`config.mk`:
```
export PLATFORM = asap7
export DESIGN_NAME = ptp_bus_sequencer
export DESIGN_NICKNAME = d
export VERILOG_FILES = /design/src/rtl/ptp_bus_sequencer.sv
export SDC_FILE = /design/constraint.sdc
export NUM_CORES = 1
export LEC_CHECK = 0
export BUFFER_PORTS_ARGS = -buffer_cell BUFx2_ASAP7_75t_R
export CORE_MARGIN = 1.2
export CORE_UTILIZATION = 50
export CORNER = TC
export DETAILED_ROUTE_END_ITERATION = 8
export PLACE_DENSITY = 0.72
export SLEW_MARGIN = 25
export SYNTH_ARGS = -nofsm -noshare
export SYNTH_HDL_FRONTEND = slang
export SYNTH_SLANG_ARGS = --single-unit
```
`constraint.sdc`:
```
# times in ps, capacitances in fF
create_clock -name clk_i -period 300 [get_ports clk_i]
set_clock_uncertainty 5 [all_clocks]
set_input_delay 60 -clock clk_i [delete_from_list [all_inputs] [get_ports clk_i]]
set_output_delay 60 -clock clk_i [all_outputs]
set_load 1 [all_outputs]
```
`src/rtl/ptp_bus_sequencer.sv`:
```
// ptp_bus_sequencer
// Sequences one core memory request over the byte-wide host bus: sends a
// command byte, then four data bytes, one host ack edge per byte. Reads
// strobe the ptp_a deserialiser; writes step the ptp_b serialiser. A
// per-byte timeout aborts a stalled transfer.
//
// Ports:
//   clk_i, reset_i            clock, synchronous active-high reset
//   req_valid_i/write/addr    core request (held until req_ready_o)
//   req_ready_o               1-cycle pulse, request accepted
//   rsp_valid_o               1-cycle pulse, transfer complete
//   timeout_o                 sticky abort flag, cleared by next request
//   busy_o                    high whenever not idle
//   host_cmd_o/_valid_o       command byte {write, 2'b00, addr}
//   out_sel_o                 host data source: 0 = command, 1 = ptp_b
//   host_ack_i                host byte strobe, rising edge = one byte
//   byte_idx_o                current data byte 0..3
//   ptp_a_control_o/reset_o   strobe / clear for ptp_a
//   ptp_b_control_o/reset_o   advance / rewind for ptp_b
module ptp_bus_sequencer #(
    parameter int unsigned TIMEOUT_CYCLES = 255
) (
    input  logic       clk_i,
    input  logic       reset_i,
    input  logic       req_valid_i,
    input  logic       req_write_i,
    input  logic [4:0] req_addr_i,
    output logic       req_ready_o,
    output logic       rsp_valid_o,
    output logic       timeout_o,
    output logic       busy_o,
    output logic [7:0] host_cmd_o,
    output logic       host_cmd_valid_o,
    output logic       out_sel_o,
    input  logic       host_ack_i,
    output logic [1:0] byte_idx_o,
    output logic       ptp_a_control_o,
    output logic       ptp_a_reset_o,
    output logic       ptp_b_control_o,
    output logic       ptp_b_reset_o
);

    localparam int unsigned     CNT_W    = 16;
    localparam logic [CNT_W-1:0] CNT_LAST = CNT_W'(TIMEOUT_CYCLES - 1);

    typedef enum logic [2:0] {
        S_IDLE,
        S_CMD,
        S_WR,
        S_RD,
        S_DONE,
        S_ERR
    } state_t;

    state_t            state;
    logic              ack_q;
    logic              is_write;
    logic [CNT_W-1:0]  cnt;
    logic              ack_edge;
    logic              expired;

    assign ack_edge = host_ack_i & ~ack_q;
    assign expired  = (cnt == CNT_LAST);

    // Single-process FSM; every output is a register updated here.
    always_ff @(posedge clk_i) begin
        if (reset_i) begin
            state            <= S_IDLE;
            ack_q            <= 1'b0;
            is_write         <= 1'b0;
            cnt              <= '0;
            req_ready_o      <= 1'b0;
            rsp_valid_o      <= 1'b0;
            timeout_o        <= 1'b0;
            busy_o           <= 1'b0;
            host_cmd_o       <= '0;
            host_cmd_valid_o <= 1'b0;
            out_sel_o        <= 1'b0;
            byte_idx_o       <= '0;
            ptp_a_control_o  <= 1'b0;
            ptp_a_reset_o    <= 1'b0;
            ptp_b_control_o  <= 1'b0;
            ptp_b_reset_o    <= 1'b0;
        end else begin
            ack_q           <= host_ack_i;
            req_ready_o     <= 1'b0;
            rsp_valid_o     <= 1'b0;
            ptp_a_control_o <= 1'b0;
            ptp_a_reset_o   <= 1'b0;
            ptp_b_control_o <= 1'b0;
            ptp_b_reset_o   <= 1'b0;

            case (state)
                S_IDLE: begin
                    // The rsp_valid cycle still belongs to the finished
                    // transfer, so no request is taken while it is high.
                    if (req_valid_i && !rsp_valid_o) begin
                        is_write         <= req_write_i;
                        host_cmd_o       <= {req_write_i, 2'b00, req_addr_i};
                        host_cmd_valid_o <= 1'b1;
                        out_sel_o        <= 1'b0;
                        req_ready_o      <= 1'b1;
                        timeout_o        <= 1'b0;
                        busy_o           <= 1'b1;
                        cnt              <= '0;
                        ptp_a_reset_o    <= ~req_write_i;
                        ptp_b_reset_o    <= req_write_i;
                        state            <= S_CMD;
                    end
                end

                S_CMD: begin
                    if (ack_edge) begin
                        cnt              <= '0;
                        byte_idx_o       <= '0;
                        host_cmd_valid_o <= 1'b0;
                        out_sel_o        <= is_write;
                        state            <= is_write ? S_WR : S_RD;
                    end else if (expired) begin
                        state <= S_ERR;
                    end else begin
                        cnt <= cnt + CNT_W'(1);
                    end
                end

                // Byte 0 is already presented by ptp_b, so only three advances.
                S_WR: begin
                    if (ack_edge) begin
                        cnt <= '0;
                        if (byte_idx_o == 2'd3) begin
                            state <= S_DONE;
                        end else begin
                            ptp_b_control_o <= 1'b1;
                            byte_idx_o      <= byte_idx_o + 2'd1;
                        end
                    end else if (expired) begin
                        state <= S_ERR;
                    end else begin
                        cnt <= cnt + CNT_W'(1);
                    end
                end

                // Every read byte, including the last, is strobed into ptp_a.
                S_RD: begin
                    if (ack_edge) begin
                        cnt             <= '0;
                        ptp_a_control_o <= 1'b1;
                        if (byte_idx_o == 2'd3) begin
                            state <= S_DONE;
                        end else begin
                            byte_idx_o <= byte_idx_o + 2'd1;
                        end
                    end else if (expired) begin
                        state <= S_ERR;
                    end else begin
                        cnt <= cnt + CNT_W'(1);
                    end
                end

                S_DONE: begin
                    rsp_valid_o <= 1'b1;
                    busy_o      <= 1'b0;
                    out_sel_o   <= 1'b0;
                    state       <= S_IDLE;
                end

                S_ERR: begin
                    timeout_o        <= 1'b1;
                    ptp_a_reset_o    <= 1'b1;
                    ptp_b_reset_o    <= 1'b1;
                    busy_o           <= 1'b0;
                    out_sel_o        <= 1'b0;
                    host_cmd_valid_o <= 1'b0;
                    state            <= S_IDLE;
                end

                default: begin
                    busy_o <= 1'b0;
                    state  <= S_IDLE;
                end
            endcase
        end
    end

endmodule

```
# Yosys cells after proc, flatten, opt, wreduce, memory -nomap -nowiden
# Index checks and enable logic that the tools add are counted.
[totals]
register_bits = 39
input_bits = 10
output_inout_bits = 20
word_cells = 92
[op_classes]
add_sub_neg = 2
n_eq_ne = 13
n_mux = 31
n_bitwise = 8
reduce_logical = 22
[op_table]
columns = ["op", "n"]
rows = [
  ["2-to-1 mux 16 bit", 3],
  ["one-hot mux 16 bit (2 select lines)", 1],
  ["adder 16 x 1 -> 16 bit (second input constant)", 1],
  ["== test 16 x 8 -> 1 bit (second input constant)", 1],
  ["2-to-1 mux 3 bit", 5],
  ["2-to-1 mux 1 bit", 11],
  ["one-hot mux 3 bit (3 select lines)", 1],
  ["AND reduction 3 bit", 3],
  ["one-hot mux 1 bit (2 select lines)", 4],
  ["AND reduction 2 bit", 4],
  ["OR reduction 2 bit", 4],
  ["inverter 1 bit", 7],
  ["== test 3 x 2 -> 1 bit (second input constant)", 2],
  ["== test 3 bit (second input constant)", 2],
  ["2-to-1 mux 2 bit", 3],
  ["inequality test 2 bit (second input constant)", 3],
  ["one-hot mux 1 bit (3 select lines)", 2],
  ["nonzero test 2 bit", 3],
  ["nonzero test 3 bit", 2],
  ["OR reduction 3 bit", 2],
  ["one-hot mux 2 bit (2 select lines)", 1],
  ["AND reduction 4 bit", 1],
  ["== test 3 x 1 -> 1 bit (second input constant)", 1],
  ["zero test 3 bit", 1],
  ["other kinds (8)", 8],
]

# Logic depth before layout (Yosys ltp)
# Gate-level depths: netlist of run 1.
[logic_depth]
ltp_word = 4
depth_mapped = 7

# Worst setup path after synthesis of run 1
# No wires, ideal clock.
[synth_path]
path_kind = "reg2reg"
from = "register cnt[12]"
to = "register cnt[14]"
arrival_ps = 258.8
slack_ps = 16.3
stages_incl_launch_ff = 7
cell_sequence = "DFFHQNx1 > AND4x1 > AND5x1 > AO31x2 > BUFx6f > AND3x1 > OA31x2"
[synth_via]
elab_chain_cells = 4
word_cells_on_any_way = 7
classes_between = "1 x add/sub; 2 x eq/ne; 3 x mux; 1 x reduce/logical"
[synth_lines]
columns = ["element", "line_no", "source"]
rows = [
  ["start, declared", "58", "logic [CNT_W-1:0] cnt;"],
  ["start signal, assigned", "122", "cnt <= cnt + CNT_W'(1);"],
  ["start signal, assigned", "139", "cnt <= cnt + CNT_W'(1);"],
  ["start signal, assigned", "156", "cnt <= cnt + CNT_W'(1);"],
  ["adder 16 x 1 -> 16 bit", "122, 139, 156", ""],
  ["2-to-1 mux 16 bit", "119, 136, 153", ""],
  ["2-to-1 mux 16 bit", "128", "if (ack_edge) begin"],
  ["one-hot mux 16 bit (2 select lines)", "93", "case (state)"],
]
# Several ways; a longest one is shown, not always the timed one. The select of a mux whose other input is x is not followed.
# A chain may end at the register's enable or synchronous reset.

# Worst setup path after layout of run 1
[layout_path]
from = "register cnt[13]"
to = "register cnt[4]"
[layout_via]
elab_chain_cells = 3
[layout_lines]
columns = ["element", "line_no", "source"]
rows = [
  ["== test 16 x 8 -> 1 bit", "63", "assign expired = (cnt == CNT_LAST);"],
  ["inequality test 3 bit (no line)", "--", ""],
  ["AND reduction 3 bit (no line)", "--", ""],
]
# No other way between the ends.

==> metrics, run 1 <==
status complete, no violations; dpl hpwl 412 um; RSZ-0062 raised after global routing no; fmax roughly 3.5 GHz; area share of the largest cell type after synthesis between 30% and 40%; top-level port count 30; sequential area share after synthesis about 37%; Clock Latency Late Sink around 56 ps; clk sink count 38; final core occ between 60% and 70%; Tmin final around 290 ps; Max Slew Vio Count 0; VDD IR max between 2 and 3 mV; worst hold path class input pin to flop; share of cells above drive strength 1 a little over a third; Worst-path clk slew just under 40 ps; CP endpoint kind flop; area grow syn2layout 16.6%; post-placement cell count approximately 330; CTS tree done; Mapped Area a little over 30 um2; Worst-Margin Slew slightly above 80 ps; hold bufs inserted after CTS 0; Syn Inst Count roughly 250; clk root buf BUFx2; post-cts resize count 0; starting density of the core between 50% and 60%; largest net degree at the start of global routing 26; Crit Path Class flop to flop; syn_area_per_cell between 0.1 and 0.15 um2; nets@finish around 290; Worst slew margin between 70% and 80%; Tcrit/Tclk final 95.3%; Worst Path Arrival around 330 ps; setup TNS 0 ps; cts bufs inserted 5; PwrDens between 10,000 and 15,000 nW/um2; hold_ws between 10 and 15 ps; Tot GR Track Use under 10%; largest fanout on the critical path 13; first-pass GRT wire length roughly 930 um; max-cap violations 0; die height roughly 10 um; Finish-stage setup viols 0; top cells by area, synth DFFHQNx1 37%, INVx1 7.0%, OA21x2 4.4%; Yosys reg bits 38; # H-tree levels 2; final-report hold violation count 0; chip width 10.2 um; Longest Clk Path Bufs 2; # port buffers 27; P_leak 31.9 nW; post-synth top area cell DFFHQNx1; DR pass1 iterations 2; Critical Path RT approximately 340 ps; # Post-CTS Setup Buffers 0; Vias/cell around 7; startpoint types flop; Yosys cell types 33; Avg WL per Cell about 1.7 um; drt initial violations 76; DRC 0; Ant. Diodes 0; yosys warns 1; Non-Filler Instances between 300 and 400; Post-DRT Antenna Nets 0; drt total wl 574 um; remaining global-route overflow 0; Core Rows 28; full die area 103 um2; vias in the first global route slightly above 2,000; core area approximately 60 um2; Vias 2,334; routability congestion estimate around 0.5
==> metrics by stage <==
stage          instance area, um2  power [W]  worst slack [ps]
3_3_place_gp                 33.9   0.000274              21.4
5_1_grt                      35.2   0.000419              5.94
4_1_cts                      35.2   0.000408              15.1
6_report                     35.2   0.000408              14.0
3_5_place_dp                 33.9   0.000275              16.6
2_1_floorplan                30.2   0.000257              16.3
==> layer usage <==
layer  track usage (%)  wire [um]  up-vias
M1                   -          -      925
M3                12.6        254      141
M6                   0          0        0
M7                   0          0        -
M4                2.52         67       17
M2                17.2        238     1251
M5                1.83         13        0
==> power breakdown <==
group	total (W)	internal, W	switching (W)
Combinational	0.000100	0.0000486	0.0000517
Clock	0.000140	0.0000842	0.0000554
Sequential	0.000168	0.000162	0.00000602
==> layout make-up <==
cell class	count	area, um2
fill	348	23.2
multi-input combinational	141	15.3
sequential	38	11.1
timing repair buffer	46	3.63
inverter	48	2.10
tap	56	1.63
clock buffer	7	1.24
tie	2	0.0875
clock inverter	1	0.0729
==> state kept, by name (all words and copies together) (netlist names), 2 cells and up <==
name	count
byte_idx_o	2
host_cmd_o	5
cnt	16
state	3
==> critical path: stages (launching register included) <==
cell      delay [ps]
DFFHQNx1          65
AND4x1            39
AND5x1            55
AO31x2            47
AO221x2           38
OA211x2           26
==> path summary, 6_finish.rpt <==
| kind | start | endpoint | slack, ps | cells past startpoint |
|---|---|---|---|---|
| setup / recovery | cnt[13] | cnt[4] | 14 | 5 |
| hold / removal | host_ack_i | ack_q | 15 | 2 |
| setup reg to reg | cnt[13] | cnt[4] | 14 | 5 |
| hold reg to reg | is_write | is_write | 53 | 1 |
==> cell families after synthesis <==
group,synth area share [%]
flip-flops,36.7
other,0.145
XOR/XNOR,1.16
AO/OA/AOI/OAI,24.4
buffers and inverters,12.3
AND/OR/NAND/NOR,25.3
==> placed cells by master, fill, tap and decap left out, types with 2 or more instances in the layout <==
| master | Yosys | final |
|---|---|---|
| AND2x2 | 8 | 8 |
| AND3x1 | 12 | 12 |
| AND4x1 | 11 | 11 |
| AND5x1 | 3 | 3 |
| AO21x1 | 9 | 9 |
| AO221x1 | 3 | 3 |
| AO22x1 | 5 | 5 |
| AO32x1 | 9 | 9 |
| AOI211x1 | 2 | 2 |
| AOI221x1 | 2 | 2 |
| BUFx2 | 15 | 32 |
| BUFx24 | 0 | 2 |
| BUFx3 | 1 | 19 |
| DFFHQNx1 | 38 | 38 |
| INVx1 | 48 | 48 |
| NAND2x1 | 8 | 8 |
| NOR2x1 | 10 | 10 |
| OA211x2 | 11 | 11 |
| OA21x2 | 13 | 13 |
| OA31x2 | 2 | 2 |
| OR2x2 | 5 | 5 |
| OR3x1 | 11 | 11 |
| OR4x1 | 2 | 2 |
| OR4x2 | 6 | 6 |
| TIELOx1 | 1 | 2 |
| XNOR2x1 | 2 | 2 |
==> synthesized netlist by cell type <==
| cell type | count |
|---|---|
| BUFx2 | 15 |
| BUFx3 | 1 |
| NOR2x1 | 10 |
| AND5x2 | 1 |
| NAND2x1 | 8 |
| AO31x2 | 1 |
| AO221x1 | 3 |
| AND5x1 | 3 |
| OR4x2 | 6 |
| AND4x1 | 11 |
| DFFHQNx1 | 38 |
| AO22x1 | 5 |
| AOI211x1 | 2 |
| OR2x4 | 1 |
| OR3x1 | 11 |
| AO221x2 | 1 |
| TIELOx1 | 1 |
| OA21x2 | 13 |
| OR2x2 | 5 |
| OR5x1 | 1 |
| AND3x1 | 12 |
| AO21x1 | 9 |
| AOI21x1 | 1 |
| OAI21x1 | 1 |
| XNOR2x1 | 2 |
| OA211x2 | 11 |
| OA31x2 | 2 |
| AND2x2 | 8 |
| AOI221x1 | 2 |
| BUFx6f | 3 |
| INVx1 | 48 |
| AO32x1 | 9 |
| OR4x1 | 2 |
Power figures use the tool's default switching activity.
==> inputs of run 2 (changes only) <==
BUFFER_PORTS_ARGS = default   (was -buffer_cell BUFx2_ASAP7_75t_R)
DONT_BUFFER_PORTS = 1   (was default)
PLACE_DENSITY = 0.68   (was 0.72)
==> metrics, run 2 (same netlist as run 1, synthesis figures left out) <==
commonest non-fill, non-tap cell in the layout INVx1 (unchanged); # H-tree levels 2 (unchanged); max-cap violations 0 (unchanged); Longest Clk Path Bufs 2 (unchanged); drt initial violations 50 (was 76); fmax 3.49 GHz (was 3.50 GHz); chip width 10.2 um (unchanged); vias in the first global route 2,003 (was 2,040); CP max stage delay 64 ps (was 65 ps); Worst-path clk slew 37 ps (was 39 ps); startpoint types flop (unchanged); Reg2Reg Launch Point cnt[13] (unchanged); Placed Instance Area 31.8 um2 (was 33.9 um2); largest fanout on the critical path 13 (unchanged); Crit Path Class flop to flop (unchanged); starting density of the core 51.7% (unchanged); Hold Path Stages 2 (unchanged); largest net degree at the start of global routing 18 (was 26); Worst slew margin 73.4% (was 74.6%); clk sink count 38 (unchanged); largest registers cnt (16), host_cmd_o (5), state (3) (unchanged); Tot GR Track Use 6.91% (was 6.99%); RSZ-0062 raised after global routing no (unchanged); most frequent cells in the layout 48 x INVx1, 38 x DFFHQNx1, 20 x BUFx3, 13 x OA21x2, 12 x AND3x1 (was 48 x INVx1, 38 x DFFHQNx1, 32 x BUFx2, 19 x BUFx3, 13 x OA21x2); CP Cell Sequence AND4x1 > AND5x1 > AO31x2 > AO221x2 > OA211x2 (unchanged); remaining global-route overflow 0 (unchanged); CP endpoint kind flop (unchanged); core area 58.4 um2 (unchanged); Layout fillers 317 (was 348); PwrDens 10,400 nW/um2 (was 11,600 nW/um2); Post-DRT Antenna Nets 0 (unchanged); die height 10.2 um (unchanged); Vias/cell 7.01 (was 6.88); Hold EP is_write (was ack_q); Reg2Reg Depth 5 (unchanged); setup TNS 0 ps (unchanged); hold_ws 3.86 ps (was 14.5 ps); area grow syn2layout 8.55% (was 16.6%); DR pass1 iterations 3 (was 2); clk root buf BUFx2 (unchanged); Avg WL per Cell 1.79 um (was 1.69 um); cts bufs inserted 5 (unchanged); # port buffers 0 (was 27); status complete, no violations (unchanged); Hold Crit Start req_write_i (was host_ack_i); P_leak 28.3 nW (was 31.9 nW); VDD IR max 2.83 mV (was 2.51 mV); CTS tree done (unchanged); Tcrit/Tclk final 95.5% (was 95.3%); Worst path slowest cell DFFHQNx1 (unchanged); nets@finish 268 (was 292); Vias 2,209 (was 2,334); overall power 0.000340 W (was 0.000408 W); Clock Latency Late Sink 54 ps (was 56 ps); DRC 0 (unchanged); Worst-Margin Slew 85.1 ps (was 81.3 ps); max reg flops 16 (unchanged); Finish-stage setup viols 0 (unchanged); final-report hold violation count 0 (unchanged); Worst Path Arrival 324 ps (was 325 ps); Ant. Diodes 0 (unchanged); Core Rows 28 (unchanged); largest register by flop count cnt (unchanged); Final Cell Area 32.8 um2 (was 35.2 um2); reg2reg end cnt[4] (unchanged); full die area 103 um2 (unchanged); Reg2Reg Setup Slack 14 ps (about the same); Max Slew Vio Count 0 (unchanged); routability congestion estimate 0.541 (was 0.504); dpl hpwl 405 um (was 412 um); drt total wl 565 um (was 574 um); Tmin final 286 ps (about the same); worst hold path class input pin to flop (unchanged); share of cells above drive strength 1 30.5% (was 36.4%); Critical Path RT 337 ps (was 339 ps); top-level port count 30 (unchanged); first-pass GRT wire length 922 um (was 931 um); post-cts resize count 0 (unchanged)
## run 2: how the worst max path moves through the flow
stage	from	end	slack, ps	cells past startpoint
floorplan	cnt[12]	cnt[14]	16	6
global placement	cnt[13]	cnt[4]	16	5
detailed placement	cnt[13]	cnt[4]	10	5
CTS	cnt[13]	cnt[4]	7	5
global route	cnt[13]	cnt[4]	5	5
finish	cnt[13]	cnt[4]	14	5
## run 2: per-layer routing
metal  track usage, %  wire [um]  vias up
M6                  0          0        0
M5               1.71         17        0
M4               2.48         59       18
M7                  0          0        -
M2               16.4        233     1190
M3               13.1        254      125
M1                  -          -      876
## run 2: worst max-delay path: cells and delay by family (launching register included)
family          cells  cell delay, ps
compound gates      3             110
flops               1              64
simple gates        2              94
## run 2: stage by stage
stage,util [%],cells,worst slack (ps)
floorplan,-,248,16.3
global placement,54.5,303,16.2
detailed placement,54.5,303,10.1
CTS,55.8,313,7.08
global route,56.1,315,4.72
finish,56.1,315,13.5
## run 2: final cells by class
| class | instances | area [um2] | area share, % |
|---|---|---|---|
| multi-input combinational | 141 | 15.3 | 46.8 |
| tie | 2 | 0.0875 | 0.267 |
| clock inverter | 2 | 0.146 | 0.445 |
| sequential | 38 | 11.1 | 33.8 |
| timing repair buffer | 22 | 1.90 | 5.79 |
| clock buffer | 6 | 0.481 | 1.47 |
| tap | 56 | 1.63 | 4.98 |
| inverter | 48 | 2.10 | 6.41 |
## run 2: where the power goes
part | internal (W) | switching (W)
clock network | 0.0000258 | 0.0000524
registers | 0.000162 | 0.00000439
logic | 0.0000451 | 0.0000507
total | 0.000233 | 0.000108
## run 2: what timing repair did
item                                    4_1_cts  5_1_grt
setup buffers                                 0        2
hold buffers                                  2        0
hold endpoints to repair                      7        0
endpoints found under the setup margin        0        1
==> inputs of run 3 (changes only) <==
CORE_ASPECT_RATIO = 2   (was default)
CORE_MARGIN = 0.75   (was 1.2)
==> metrics, run 3 (same netlist as run 1, synthesis figures left out) <==
Hold Crit Start req_write_i (unchanged); max-cap violations 0 (unchanged); Placed Instance Area 32.1 um2 (was 31.8 um2); Crit Path Class flop to flop (unchanged); share of cells above drive strength 1 28.6% (was 30.5%); fmax 3.48 GHz (was 3.49 GHz); Tot GR Track Use 8.67% (was 6.91%); P_leak 27.5 nW (was 28.3 nW); drt initial violations 69 (was 50); P_int 0.000238 W (was 0.000233 W); sw power 0.000110 W (was 0.000108 W); # port buffers 0 (unchanged); first-pass GRT wire length 952 um (was 922 um); Ant. Diodes 0 (unchanged); core area 58.9 um2 (was 58.4 um2); Sw Ratio 31.5% (was 31.6%); area grow syn2layout 9.27% (was 8.55%); PwrDens 10,600 nW/um2 (was 10,400 nW/um2); sequential share of power 48.1% (was 48.9%); status complete, no violations (unchanged); CTS tree done (unchanged); Final Cell Area 33.0 um2 (was 32.8 um2); worst hold path class input pin to flop (unchanged); commonest non-fill, non-tap cell in the layout INVx1 (unchanged); Reg2Reg Setup Slack 13 ps (was 14 ps); RSZ-0062 raised after global routing no (unchanged); Longest Clk Path Bufs 2 (unchanged); DRC 0 (unchanged); Tcrit/Tclk final 95.8% (was 95.5%); Vias/cell 6.56 (was 7.01); Critical Path RT 348 ps (was 337 ps); Worst Path Arrival 335 ps (was 324 ps); Worst-path clk slew 25 ps (was 37 ps); setup TNS 0 ps (unchanged); full die area 87.3 um2 (was 103 um2); Reg2Reg Depth 6 (was 5); largest register by flop count cnt (unchanged); Clk pwr share 25.8% (was 23.0%); clk root buf BUFx4 (was BUFx2); starting density of the core 51.2% (was 51.7%); nets@finish 261 (was 268); Max Slew Vio Count 0 (unchanged); startpoint types flop (unchanged); largest net degree at the start of global routing 20 (was 18); chip width 6.99 um (was 10.2 um); DR pass1 iterations 4 (was 3); Hold EP is_write (unchanged); VDD IR max 6.24 mV (was 2.83 mV); CP endpoint kind flop (unchanged); Comb power frac 26.1% (was 28.1%); drt total wl 584 um (was 565 um); Vias 2,178 (was 2,209); Worst-Margin Slew 124 ps (was 85.1 ps); cts bufs inserted 5 (unchanged); Worst slew margin 61.2% (was 73.4%); vias in the first global route 2,069 (was 2,003); reg2reg end cnt[10] (was cnt[4]); # H-tree levels 2 (unchanged); Post-DRT Antenna Nets 0 (unchanged); final-report hold violation count 0 (unchanged); Hold Path Stages 2 (unchanged); largest fanout on the critical path 13 (unchanged); most frequent cells in the layout 48 x INVx1, 38 x DFFHQNx1, 13 x OA21x2, 13 x BUFx3, 12 x AND3x1 (was 48 x INVx1, 38 x DFFHQNx1, 20 x BUFx3, 13 x OA21x2, 12 x AND3x1); Clock Latency Late Sink 57 ps (was 54 ps); remaining global-route overflow 0 (unchanged); top-level port count 30 (unchanged); largest registers cnt (16), host_cmd_o (5), state (3) (unchanged); die height 12.5 um (was 10.2 um); routability congestion estimate 0.538 (was 0.541); clk sink count 38 (unchanged); Reg2Reg Launch Point cnt[0] (was cnt[13]); Core Rows 40 (was 28); Finish-stage setup viols 0 (unchanged); Avg WL per Cell 1.76 um (was 1.79 um); max reg flops 16 (unchanged); dpl hpwl 426 um (was 405 um); Tmin final 287 ps (was 286 ps)
run 3: cell types whose count changed in the layout (fill, tap and decap cells not counted), sizes merged:
cell / before / now
INV: 50 / 51
BUF: 28 / 20
run 3: per-layer routing:
layer  routed length, um  global-route usage [%]  up-vias
M5                    33                    3.68        0
M2                   191                    16.1     1171
M6                     0                       0        0
M1                     -                       -      863
M4                    33                    2.00       29
M3                   326                    20.0      115
M7                     0                       0        -
run 3: timing repair:
action                                 CTS  global route
setup buffers                            0             0
resized for setup                        0             0
hold buffers                             2             0
endpoints found under the hold margin    7             0
run 3: metrics by stage:
stage               setup WS, ps  power [W]  utilization, %  hold slack [ps]  instances
CTS                         14.3   0.000350            56.0             1.91        332
detailed placement          12.5   0.000263            54.5             53.3        322
global route                6.09   0.000360            56.0             1.92        332
finish                      12.6   0.000348            56.0             2.90        332
floorplan                   16.3   0.000257               -             51.5        248
global placement            15.2   0.000263            54.5             52.8        322
run 3: how the worst max path moves through the flow:
stage | start | to | slack, ps | cells after the start
after CTS | cnt[0] | cnt[10] | 14 | 6
after global routing | cnt[0] | cnt[10] | 6 | 6
after floorplan | cnt[12] | cnt[14] | 16 | 6
after detailed placement | cnt[0] | cnt[4] | 12 | 5
after global placement | cnt[0] | cnt[4] | 15 | 5
final | cnt[0] | cnt[10] | 13 | 6
run 3: cell type report:
| type | count | area [um2] |
|---|---|---|
| Sequential cell | 38 | 11.1 |
| Clock buffer | 5 | 0.510 |
| Tap cell | 80 | 2.33 |
| Inverter | 48 | 2.10 |
| Clock inverter | 3 | 0.248 |
| Multi-Input combinational cell | 141 | 15.3 |
| Fill cell | 320 | 25.9 |
| Tie cell | 2 | 0.0875 |
| Timing Repair Buffer | 15 | 1.28 |
run 3: power groups by stage:
stage          combinational (W)  sequential [W]  clock [W]
2_1_floorplan          0.0000835        0.000173          0
3_5_place_dp           0.0000890        0.000174          0
5_1_grt                0.0000950        0.000168  0.0000967
4_1_cts                0.0000904        0.000168  0.0000916
3_3_place_gp           0.0000891        0.000174          0
6_report               0.0000907        0.000168  0.0000899
run 3: critical path, cell delays in order (launching register included):
cell	delay, ps
DFFHQNx1	75
AND4x1	40
AND5x2	47
AO31x2	42
BUFx3	29
AOI21x1	11
OA211x2	32
